==> config.mk <==
export PLATFORM = ihp-sg13g2
export DESIGN_NAME = stopwatch_ctrl
export DESIGN_NICKNAME = d
export VERILOG_FILES = /design/src/rtl/stopwatch_ctrl_pkg.sv /design/src/rtl/stopwatch_ctrl_bcd_digit.sv /design/src/rtl/stopwatch_ctrl.sv
export SDC_FILE = /design/constraint.sdc
export NUM_CORES = 1
export LEC_CHECK = 0
export BUFFER_PORTS_ARGS = -buffer_cell sg13g2_buf_2
export CAP_MARGIN = 10
export CORE_ASPECT_RATIO = 0.9
export CORE_MARGIN = 30
export CORE_UTILIZATION = 50
export DETAILED_ROUTE_END_ITERATION = 8
export PLACE_DENSITY_LB_ADDON = 0.1
export SYNTH_ARGS = -nofsm -noshare
export SYNTH_HDL_FRONTEND = slang
export SYNTH_SLANG_ARGS = --single-unit
==> constraint.sdc <==
create_clock -name clk -period 2.7 [get_ports clk]
set_input_delay 0.27 -clock clk [delete_from_list [all_inputs] [get_ports clk]]
set_output_delay 0.27 -clock clk [all_outputs]
set_load 0.01 [all_outputs]
==> src/rtl/stopwatch_ctrl_pkg.sv <==
// Shared types and constants for the four-digit BCD stopwatch controller.
package stopwatch_ctrl_pkg;

    typedef enum logic [1:0] {
        ST_IDLE  = 2'd0,
        ST_RUN   = 2'd1,
        ST_PAUSE = 2'd2,
        ST_LAP   = 2'd3
    } sw_state_e;

    localparam int unsigned NDIGITS = 4;
    localparam logic [3:0]  BCD_MAX = 4'd9;

endpackage

==> src/rtl/stopwatch_ctrl_bcd_digit.sv <==
// One decade counter of the stopwatch chain; at_max feeds the next digit's enable.
module bcd_digit
    import stopwatch_ctrl_pkg::*;
(
    input  logic       clk,
    input  logic       rst_n,
    input  logic       en,
    input  logic       clr,
    output logic [3:0] q,
    output logic       at_max
);

    logic [3:0] q_q;
    logic [3:0] q_d;

    always_comb begin
        at_max = (q_q == BCD_MAX);
        q_d    = q_q;
        if (clr) begin
            q_d = '0;
        end else if (en) begin
            q_d = at_max ? 4'd0 : q_q + 4'd1;
        end
    end

    always_ff @(posedge clk or negedge rst_n) begin
        if (!rst_n) begin
            q_q <= '0;
        end else begin
            q_q <= q_d;
        end
    end

    assign q = q_q;

endmodule

==> src/rtl/stopwatch_ctrl.sv <==
// Stopwatch controller: tick prescaler, run/pause/lap FSM, digit carry chain,
// lap display latch and wrap pulse.
module stopwatch_ctrl
    import stopwatch_ctrl_pkg::*;
#(
    parameter int unsigned PRESCALE = 100000,
    parameter int unsigned PW       = 17
) (
    input  logic        clk,
    input  logic        rst_n,
    input  logic        start_stop,
    input  logic        lap,
    input  logic        clear,
    output logic [15:0] disp,
    output logic        running,
    output logic        lap_active,
    output logic        ovl
);

    sw_state_e state_q, state_d;
    logic [PW-1:0]          presc_q, presc_d;
    logic [NDIGITS*4-1:0]   count;
    logic [NDIGITS*4-1:0]   latch_q, latch_d;
    logic                   ovl_q, ovl_d;
    logic [NDIGITS-1:0]     dig_en;
    logic [NDIGITS-1:0]     dig_max;
    logic                   active;
    logic                   tick;
    logic                   capture;
    logic                   clr_cnt;

    assign active = (state_q == ST_RUN) || (state_q == ST_LAP);
    assign tick   = active && (presc_q == PW'(PRESCALE - 1));

    // Only one event is acted on per cycle; the else-if chain gives start_stop > lap > clear.
    always_comb begin
        state_d = state_q;
        capture = 1'b0;
        clr_cnt = 1'b0;
        case (state_q)
            ST_IDLE: begin
                if (start_stop) state_d = ST_RUN;
            end
            ST_RUN: begin
                if (start_stop) begin
                    state_d = ST_PAUSE;
                end else if (lap) begin
                    state_d = ST_LAP;
                    capture = 1'b1;
                end
            end
            ST_LAP: begin
                if (start_stop) begin
                    state_d = ST_PAUSE;
                end else if (lap) begin
                    state_d = ST_RUN;
                end
            end
            ST_PAUSE: begin
                if (start_stop) begin
                    state_d = ST_RUN;
                end else if (clear) begin
                    state_d = ST_IDLE;
                    clr_cnt = 1'b1;
                end
            end
            default: state_d = ST_IDLE;
        endcase
    end

    // Prescaler holds in PAUSE so a resume finishes the interrupted period.
    always_comb begin
        presc_d = presc_q;
        if (clr_cnt || state_q == ST_IDLE) begin
            presc_d = '0;
        end else if (active) begin
            presc_d = tick ? '0 : presc_q + PW'(1);
        end
    end

    always_comb begin
        dig_en[0] = tick;
        for (int unsigned i = 1; i < NDIGITS; i++) begin
            dig_en[i] = dig_en[i-1] && dig_max[i-1];
        end
    end

    genvar g;
    generate
        for (g = 0; g < NDIGITS; g++) begin : g_digit
            bcd_digit u_digit (
                .clk    (clk),
                .rst_n  (rst_n),
                .en     (dig_en[g]),
                .clr    (clr_cnt),
                .q      (count[g*4 +: 4]),
                .at_max (dig_max[g])
            );
        end
    endgenerate

    assign ovl_d   = tick && (&dig_max);
    assign latch_d = capture ? count : latch_q;

    always_ff @(posedge clk or negedge rst_n) begin
        if (!rst_n) begin
            state_q <= ST_IDLE;
            presc_q <= '0;
            latch_q <= '0;
            ovl_q   <= 1'b0;
        end else begin
            state_q <= state_d;
            presc_q <= presc_d;
            latch_q <= latch_d;
            ovl_q   <= ovl_d;
        end
    end

    assign disp       = (state_q == ST_LAP) ? latch_q : count;
    assign running    = active;
    assign lap_active = (state_q == ST_LAP);
    assign ovl        = ovl_q;

endmodule

==> impl_metrics.json, run 1 <==
{
  "relSlewSlack_pct": 80.8,
  "worstSetupStartpointType": "register",
  "io_pins": 24,
  "final_common_cell": "dfrbpq_1",
  "drtIter0Drc": 115,
  "avgViaCountPerCell": 6.64,
  "slew_viol_final": 0,
  "root_buffer": "buf_4",
  "hp-class": "in2reg",
  "dieArea_um2": 25900,
  "postLayoutSetupSlackWorst_ps": 868,
  "reg2reg_to": "g_digit[3].u_digit.q[0]$_DFFE_PN0P_",
  "totalWireLength_um": 8550,
  "post-cts-setup-buffer-count": 0,
  "wl_metal2_um": 4310,
  "htree_num_levels": 3,
  "cp_num_buf_inv": 1,
  "ir_drop_mv": 4.40,
  "synthFlopType": "dfrbpq_1",
  "fp-row-count": 25,
  "die_h_um": 156,
  "hold_buffers": 0,
  "die-width_um": 166,
  "path_common_cell": "nand4_1",
  "syn_nets": 300,
  "worst_pin_slew_ps": 481,
  "cts_tree": "built",
  "drv_fanout": 0,
  "syn_area_um2": 5090,
  "initial_core_util_pct": 50.8,
  "fp.coreArea_um2": 10000,
  "finalSetupViolCount": 0,
  "grtUsageTotal_pct": 4.52,
  "cts_resized": 0,
  "final_cell_mix": "dfrbpq_1 (52), mux2_1 (31), o21ai_1 (29)",
  "synth.distinct_cells": 30,
  "grt_max_degree": 9,
  "place_area_um2": 5370,
  "rr_worst_depth": 6,
  "synth_cells": 295,
  "crit_required_ps": 2810,
  "crit_chain": "nand4_1 -> nor4_2 -> buf_1 -> nand4_1 -> or4_1 -> a21oi_1",
  "place_ws_ps": 924,
  "leakagePower_nw": 305,
  "hold_end": "state_q[0]$_DFFE_PN0P_",
  "final.min_clock_period_ps": 1830,
  "tns_ps": 0,
  "crit-reg2reg-launch": "presc_q[1]$_DFFE_PN0P_",
  "timing.final.hold_violations": 0,
  "dp_hpwl_um": 6400,
  "antenna_left": 0,
  "whs_path_depth": 2,
  "crit_type": "reg2reg",
  "antenna_found_initial": 0,
  "io_buffers": 23,
  "grt_setup_unrepaired": "no",
  "power_density_nw_per_um2": 459,
  "fmax_mhz": 546,
  "power_w": 0.00253,
  "grt_remaining_overflow": 0,
  "synth-seq-cells": 52,
  "critPathSlowestCell": "nand4_1",
  "cts_made_buffers": 9,
  "finalWeightedCongestion": 0.485,
  "status": "finished, final reports clean",
  "grt_pass1_wl_um": 13700,
  "clkLatencyLatePin_ps": 240,
  "num_vias": 2270,
  "wl_metal4_um": 60,
  "avgSynthCellArea_um2": 17.3,
  "metal3_length_um": 4180,
  "critPathTopFamily": "simple AND/OR/NAND/NOR gates",
  "taps": 0,
  "drc_errors": 0,
  "drt_first_pass_iters": 4,
  "slowest_delay_ps": 390,
  "arrival_ps": 1950,
  "cap_violations": 0,
  "wire_per_inst_um": 25.0,
  "drive_gt1_share_pct": 9.94,
  "yosys_warnings": 1,
  "nets": 345,
  "r2r_slack_ps": 870,
  "crit_fanout": 8,
  "yosysSeqAreaShare_pct": 50.1,
  "clock_skew_ps": 10.2,
  "cp-end-kind": "register",
  "grt_pass1_vias": 2285,
  "clockBufferDepth": 2,
  "path_clk_slew_ps": 50,
  "clock-sinks": 52,
  "antenna_cells": 0,
  "fin_area_um2": 5520,
  "hp-start": "start_stop",
  "period_share_pct": 67.9,
  "area_growth_pct": 8.48
}
==> layer usage <==
layer	up-vias	track usage [%]	part of all wire, %
Metal1	1197	-	-
Metal2	1046	10.5	50
Metal3	25	7.85	49
Metal4	2	0	0.70
Metal5	-	0	0.012
==> cells in the mapped netlist, drive strengths merged (3+ instances only) <==
cell | number | share of area (%)
a21o | 4 | 1.0
a21oi | 22 | 4.0
a221oi | 3 | 0.86
a22oi | 3 | 0.64
and4 | 3 | 0.86
buf | 13 | 2.0
dfrbpq | 52 | 50
inv | 13 | 1.4
mux2 | 31 | 11
nand2 | 20 | 2.9
nand2b | 11 | 2.0
nand3 | 15 | 2.7
nand4 | 14 | 3.0
nor2 | 18 | 2.6
nor2b | 10 | 1.8
nor3 | 5 | 0.89
nor4 | 8 | 1.9
o21ai | 29 | 5.2
or3 | 5 | 1.2
xor2 | 5 | 1.4
==> state kept, by name, indices dropped and copies added (netlist names) <==
name,count
state_q,2
ovl,1
g_digit.u_digit.q,16
latch_q,16
presc_q,17
==> power breakdown <==
part           switching, W  internal [W]
combinational      0.000360      0.000354
clock              0.000166      0.000127
sequential         0.000141       0.00138
total              0.000668       0.00187
==> worst max-delay path by stage <==
stage	start	to	cells after the start
floorplan	presc_q[1]$_DFFE_PN0P_	g_digit[3].u_digit.q[1]$_DFFE_PN0P_	6
global placement	presc_q[1]$_DFFE_PN0P_	g_digit[3].u_digit.q[0]$_DFFE_PN0P_	6
detailed placement	presc_q[1]$_DFFE_PN0P_	g_digit[3].u_digit.q[0]$_DFFE_PN0P_	6
CTS	presc_q[1]$_DFFE_PN0P_	g_digit[3].u_digit.q[0]$_DFFE_PN0P_	6
global route	presc_q[1]$_DFFE_PN0P_	g_digit[3].u_digit.q[0]$_DFFE_PN0P_	6
finish	presc_q[1]$_DFFE_PN0P_	g_digit[3].u_digit.q[0]$_DFFE_PN0P_	6
==> kinds of logic after synthesis <==
group,share of synthesized area (%)
compound gates,11.7
flops,50.1
xor+xnor,2.00
simple gates,21.8
buf+inv,3.42
mux,11.1
==> layout make-up <==
class                      instances  area, um2
fill                             549       4500
sequential                        52       2550
multi-input combinational        217       2370
timing repair buffer              47        383
clock buffer                       9        131
inverter                          13       70.8
clock inverter                     4       21.8
==> through the flow <==
stage	util [%]	instances	hold WS [ps]
2_1_floorplan	-	295	262
3_3_place_gp	53.6	329	274
3_5_place_dp	53.6	329	279
4_1_cts	55.1	342	194
5_1_grt	55.1	342	193
6_report	55.1	342	209
Power figures use the tool's default switching activity.
==> run 2, diff against run 1 <==
- clock period: 2.7 -> 1.9 ns (I/O delays scaled with it)
==> run 2 against run 1 <==
  * Largest power group unchanged
  * Utilization up 0.51 points
  * Hold slack worse by 91 ps
  * Via count up 2.6%
  * Worst setup slack worse by 550 ps
  * Maximum frequency up 16%
==> impl_metrics.json, run 2 (synthesis gave the netlist of run 1 again) <==
{
  "status": "finished, final reports clean",
  "antenna_cells": 0,
  "finalWeightedCongestion": 0.490,
  "grt_pass1_vias": 2386,
  "drive_gt1_share_pct": 9.74,
  "nets": 352,
  "dieArea_um2": 25900,
  "clock_skew_ps": 4.73,
  "final.min_clock_period_ps": 1590,
  "fp-row-count": 25,
  "crit_fanout": 8,
  "root_buffer": "buf_4",
  "grt_busiest_layer": "Metal2",
  "hold_buffers": 0,
  "worst_pin_slew_ps": 634,
  "relSlewSlack_pct": 74.7,
  "crit-reg2reg-launch": "presc_q[11]$_DFFE_PN0P_",
  "hp-start": "start_stop",
  "power_density_nw_per_um2": 646,
  "finalHoldWorstSlack_ps": 118,
  "initial_core_util_pct": 50.8,
  "drv_fanout": 0,
  "grt_max_degree": 9,
  "finalSetupViolCount": 0,
  "antenna_left": 0,
  "wire_per_inst_um": 25.4,
  "drt_first_pass_iters": 4,
  "place_ws_ps": 344,
  "fp.coreArea_um2": 10000,
  "cts_made_buffers": 9,
  "clkLatencyLatePin_ps": 240,
  "use_metal2_pct": 11.3,
  "largest_reg_flops": 17,
  "arrival_ps": 1700,
  "cp-end-kind": "register",
  "final_common_cell": "dfrbpq_1",
  "p_seq_share_pct": 60.3,
  "grt_pass1_wl_um": 14400,
  "clock-sinks": 52,
  "drc_errors": 0,
  "use_metal3_pct": 8.00,
  "grtUsageTotal_pct": 4.74,
  "cap_violations": 0,
  "comb_power_share_pct": 28.0,
  "timing.final.hold_violations": 0,
  "fmax_mhz": 630,
  "crit_required_ps": 2010,
  "leakagePower_nw": 302,
  "postLayoutSetupSlackWorst_ps": 314,
  "num_vias": 2328,
  "p_int_w": 0.00265,
  "post-cts-setup-buffer-count": 0,
  "regMostFlops": "presc_q",
  "grt_setup_unrepaired": "no",
  "antenna_found_initial": 0,
  "totalWireLength_um": 8870,
  "final_util_pct": 55.6,
  "use_metal4_pct": 0,
  "p_sw_w": 0.000950,
  "htree_num_levels": 3,
  "area_growth_pct": 9.48,
  "clkPwrFrac_pct": 11.7,
  "period_share_pct": 83.5,
  "die_h_um": 156,
  "clockBufferDepth": 2,
  "cts_resized": 0,
  "worstSetupStartpointType": "register",
  "grt_remaining_overflow": 0,
  "cts_tree": "built",
  "io_pins": 24,
  "slew_viol_final": 0,
  "ir_drop_mv": 6.01,
  "dp_hpwl_um": 6690,
  "crit_type": "reg2reg",
  "path_clk_slew_ps": 50,
  "io_buffers": 23,
  "tns_ps": 0,
  "drtIter0Drc": 181,
  "final_cell_mix": "dfrbpq_1 (52), mux2_1 (31), buf_1 (31)",
  "taps": 0,
  "swShare_pct": 26.4,
  "avgViaCountPerCell": 6.67,
  "critPathLaunch": "presc_q[11]$_DFFE_PN0P_",
  "die-width_um": 166,
  "hp-class": "in2reg"
}
run 2: cell types whose count changed in the layout (fill, tap and decap cells not counted), sizes merged:
cell,delta
buf,+7
run 2: power by group through the flow:
stage / Clock (W) / Combinational, W / Sequential (W)
finish: 0.000422 / 0.00101 / 0.00217
global route: 0.000473 / 0.00114 / 0.00221
CTS: 0.000434 / 0.00104 / 0.00217
detailed placement: 0 / 0.00103 / 0.00220
global placement: 0 / 0.00101 / 0.00219
floorplan: 0 / 0.000722 / 0.00213
run 2: layer usage:
| layer | wire length, um | up-vias |
|---|---|---|
| Metal5 | 0 | - |
| Metal4 | 197 | 0 |
| Metal3 | 4170 | 40 |
| Metal2 | 4500 | 1076 |
| Metal1 | - | 1212 |
run 2: layout make-up:
| class | instances | area [um2] |
|---|---|---|
| Sequential cell | 52 | 2550 |
| Fill cell | 554 | 4450 |
| Timing Repair Buffer | 54 | 434 |
| Clock inverter | 4 | 21.8 |
| Multi-Input combinational cell | 217 | 2370 |
| Clock buffer | 9 | 131 |
| Inverter | 13 | 70.8 |
run 2: worst paths after layout:
| path | to | slack [ps] | cells past startpoint |
|---|---|---|---|
| max in group asynchronous | presc_q[8]$_DFFE_PN0P_ | 1180 | 3 |
| max reg2reg | g_digit[3].u_digit.q[0]$_DFFE_PN0P_ | 310 | 5 |
| min in group asynchronous | latch_q[14]$_DFFE_PN0P_ | 180 | 1 |
| min | state_q[0]$_DFFE_PN0P_ | 120 | 2 |
| max | g_digit[3].u_digit.q[0]$_DFFE_PN0P_ | 310 | 5 |
| min reg2reg | latch_q[15]$_DFFE_PN0P_ | 290 | 2 |
run 2: worst max-delay path, cell delays in order (launching register included):
cell and delay [ps]:
dfrbpq_1 240, or4_1 270, nor4_2 260, nand4_1 380
or4_1 240, a21oi_1 80
run 2: metrics by stage:
step                      power, W  instance area (um2)  instances
after CTS                  0.00364                 5570        349
after global routing       0.00381                 5570        349
after global placement     0.00320                 5420        336
final                      0.00360                 5570        349
after detailed placement   0.00323                 5420        336
after floorplan            0.00285                 5090        295
==> run 3, diff against run 2 <==
- clock period: 1.9 -> 1.65 ns (I/O delays scaled with it)
==> run 3 against run 2 <==
  * Global-route usage decreased by 0.17 points
  * Utilization increased by 0.22 points
  * Final cell count unchanged
  * Sequential power increased by 16%
  * Critical path depth increased by 1
  * Non-clock buffer count unchanged
  * Count of clock-buffer cells in the layout unchanged
  * Die area unchanged
  * Register-to-register slack got worse by 110 ps
  * Total power increased by 15%
  * Critical endpoint unchanged
  * Largest cell class unchanged
==> impl_metrics.json, run 3 (synthesis gave the netlist of run 1 again) <==
{
  "relSlewSlack_pct": 82.8,
  "leakagePower_nw": 307,
  "num_vias": 2294,
  "path_clk_slew_ps": 50,
  "crit_fanout": 7,
  "power_density_nw_per_um2": 741,
  "drt_first_pass_iters": 4,
  "grt_pass1_vias": 2329,
  "status": "finished, final reports clean",
  "finalSetupViolCount": 0,
  "cp-end-kind": "register",
  "io_pins": 24,
  "grt_max_degree": 9,
  "crit_required_ps": 1760,
  "totalWireLength_um": 8680,
  "path_common_cell": "nand4_1",
  "ir_drop_mv": 8.67,
  "antenna_cells": 0,
  "wire_per_inst_um": 24.9,
  "root_buffer": "buf_4",
  "regArea_um2": 2550,
  "cap_violations": 0,
  "multi_input_area_um2": 2370,
  "fp.coreArea_um2": 10000,
  "cts_tree": "built",
  "taps": 0,
  "crit_chain": "nand4_1 -> nor4_2 -> nand4_1 -> buf_2 -> or4_1 -> a21oi_1",
  "hp-class": "in2reg",
  "period_share_pct": 87.6,
  "n_fill_cell": 531,
  "dieArea_um2": 25900,
  "grtUsageTotal_pct": 4.57,
  "hold_buffers": 0,
  "cts_resized": 0,
  "crit_type": "reg2reg",
  "finalWeightedCongestion": 0.487,
  "grt_pass1_wl_um": 13800,
  "grt_remaining_overflow": 0,
  "fin_area_um2": 5590,
  "final.min_clock_period_ps": 1440,
  "antenna_left": 0,
  "grt_setup_unrepaired": "no",
  "die-width_um": 166,
  "htree_num_levels": 3,
  "io_buffers": 23,
  "timing.final.hold_violations": 0,
  "nets": 352,
  "fp-row-count": 25,
  "clockBufferDepth": 2,
  "antenna_found_initial": 0,
  "final_cell_mix": "dfrbpq_1 (52), mux2_1 (31), o21ai_1 (29)",
  "dp_hpwl_um": 6660,
  "area_growth_pct": 9.91,
  "avgViaCountPerCell": 6.57,
  "critPathSlowestCell": "nor4_2",
  "post-cts-setup-buffer-count": 0,
  "drive_gt1_share_pct": 11.5,
  "final_common_cell": "dfrbpq_1",
  "clkLatencyLatePin_ps": 230,
  "fmax_mhz": 692,
  "arrival_ps": 1550,
  "worst_pin_slew_ps": 430,
  "drc_errors": 0,
  "regMostFlops": "presc_q",
  "worstSetupStartpointType": "register",
  "clock-sinks": 52,
  "cts_made_buffers": 9,
  "largest_reg_flops": 17,
  "clock_skew_ps": 7.54,
  "drtIter0Drc": 127,
  "initial_core_util_pct": 50.8,
  "slowest_delay_ps": 300,
  "tns_ps": 0,
  "slew_viol_final": 0,
  "place_area_um2": 5430,
  "drv_fanout": 0,
  "die_h_um": 156
}
run 3: changes by cell type in the layout (fill, tap and decap cells not counted):
| cell | previous run | this run |
|---|---|---|
| buf_4 | 9 | 11 |
| buf_2 | 23 | 27 |
| buf_1 | 31 | 25 |
run 3: per-layer routing:
| metal | up-vias | routed length [um] | track usage (%) |
|---|---|---|---|
| Metal5 | - | 0 | 0 |
| Metal4 | 0 | 132 | 0.0699 |
| Metal3 | 27 | 4210 | 8.12 |
| Metal2 | 1056 | 4340 | 10.3 |
| Metal1 | 1211 | - | - |
run 3: power by group:
group | total, W | internal [W] | switching (W)
combinational | 0.00116 | 0.000583 | 0.000576
sequential | 0.00251 | 0.00227 | 0.000240
clock | 0.000478 | 0.000209 | 0.000269
total | 0.00414 | 0.00306 | 0.00109
run 3: worst paths after layout:
path / slack, ps / endpoint / startpoint / depth (start not counted)
setup / recovery: 210 / g_digit[3].u_digit.q[0]$_DFFE_PN0P_ / presc_q[1]$_DFFE_PN0P_ / 6
hold / removal: 100 / state_q[0]$_DFFE_PN0P_ / start_stop / 2
setup reg to reg: 210 / g_digit[3].u_digit.q[0]$_DFFE_PN0P_ / presc_q[1]$_DFFE_PN0P_ / 6
hold reg to reg: 290 / latch_q[9]$_DFFE_PN0P_ / latch_q[9]$_DFFE_PN0P_ / 2
max in group asynchronous: 1030 / presc_q[13]$_DFFE_PN0P_ / rst_n / 3
min in group asynchronous: 160 / g_digit[2].u_digit.q[2]$_DFFE_PN0P_ / rst_n / 1
run 3: stage by stage:
stage	std cells	total power (W)	worst slack [ps]	hold WS [ps]	util, %
3_5_place_dp	335	0.00371	137	278	54.2
2_1_floorplan	295	0.00328	238	238	-
5_1_grt	349	0.00440	13.2	83.0	55.8
3_3_place_gp	335	0.00368	189	274	54.2
6_report	349	0.00414	205	104	55.8
4_1_cts	348	0.00419	127	91.6	55.7
run 3: cell type report:
class                      instances  area share, %
clock buffer                       9           2.34
clock inverter                     4          0.389
sequential                        52           45.5
timing repair buffer              54           8.14
inverter                          13           1.27
multi-input combinational        217           42.3
run 3: critical path: cells and delay by family, from the launching register on:
family                 cells  cell delay [ps]
and+or+nand+nor            4              860
DFF                        1              250
AOI/OAI and AO/OA          1               70
buffers and inverters      1              140
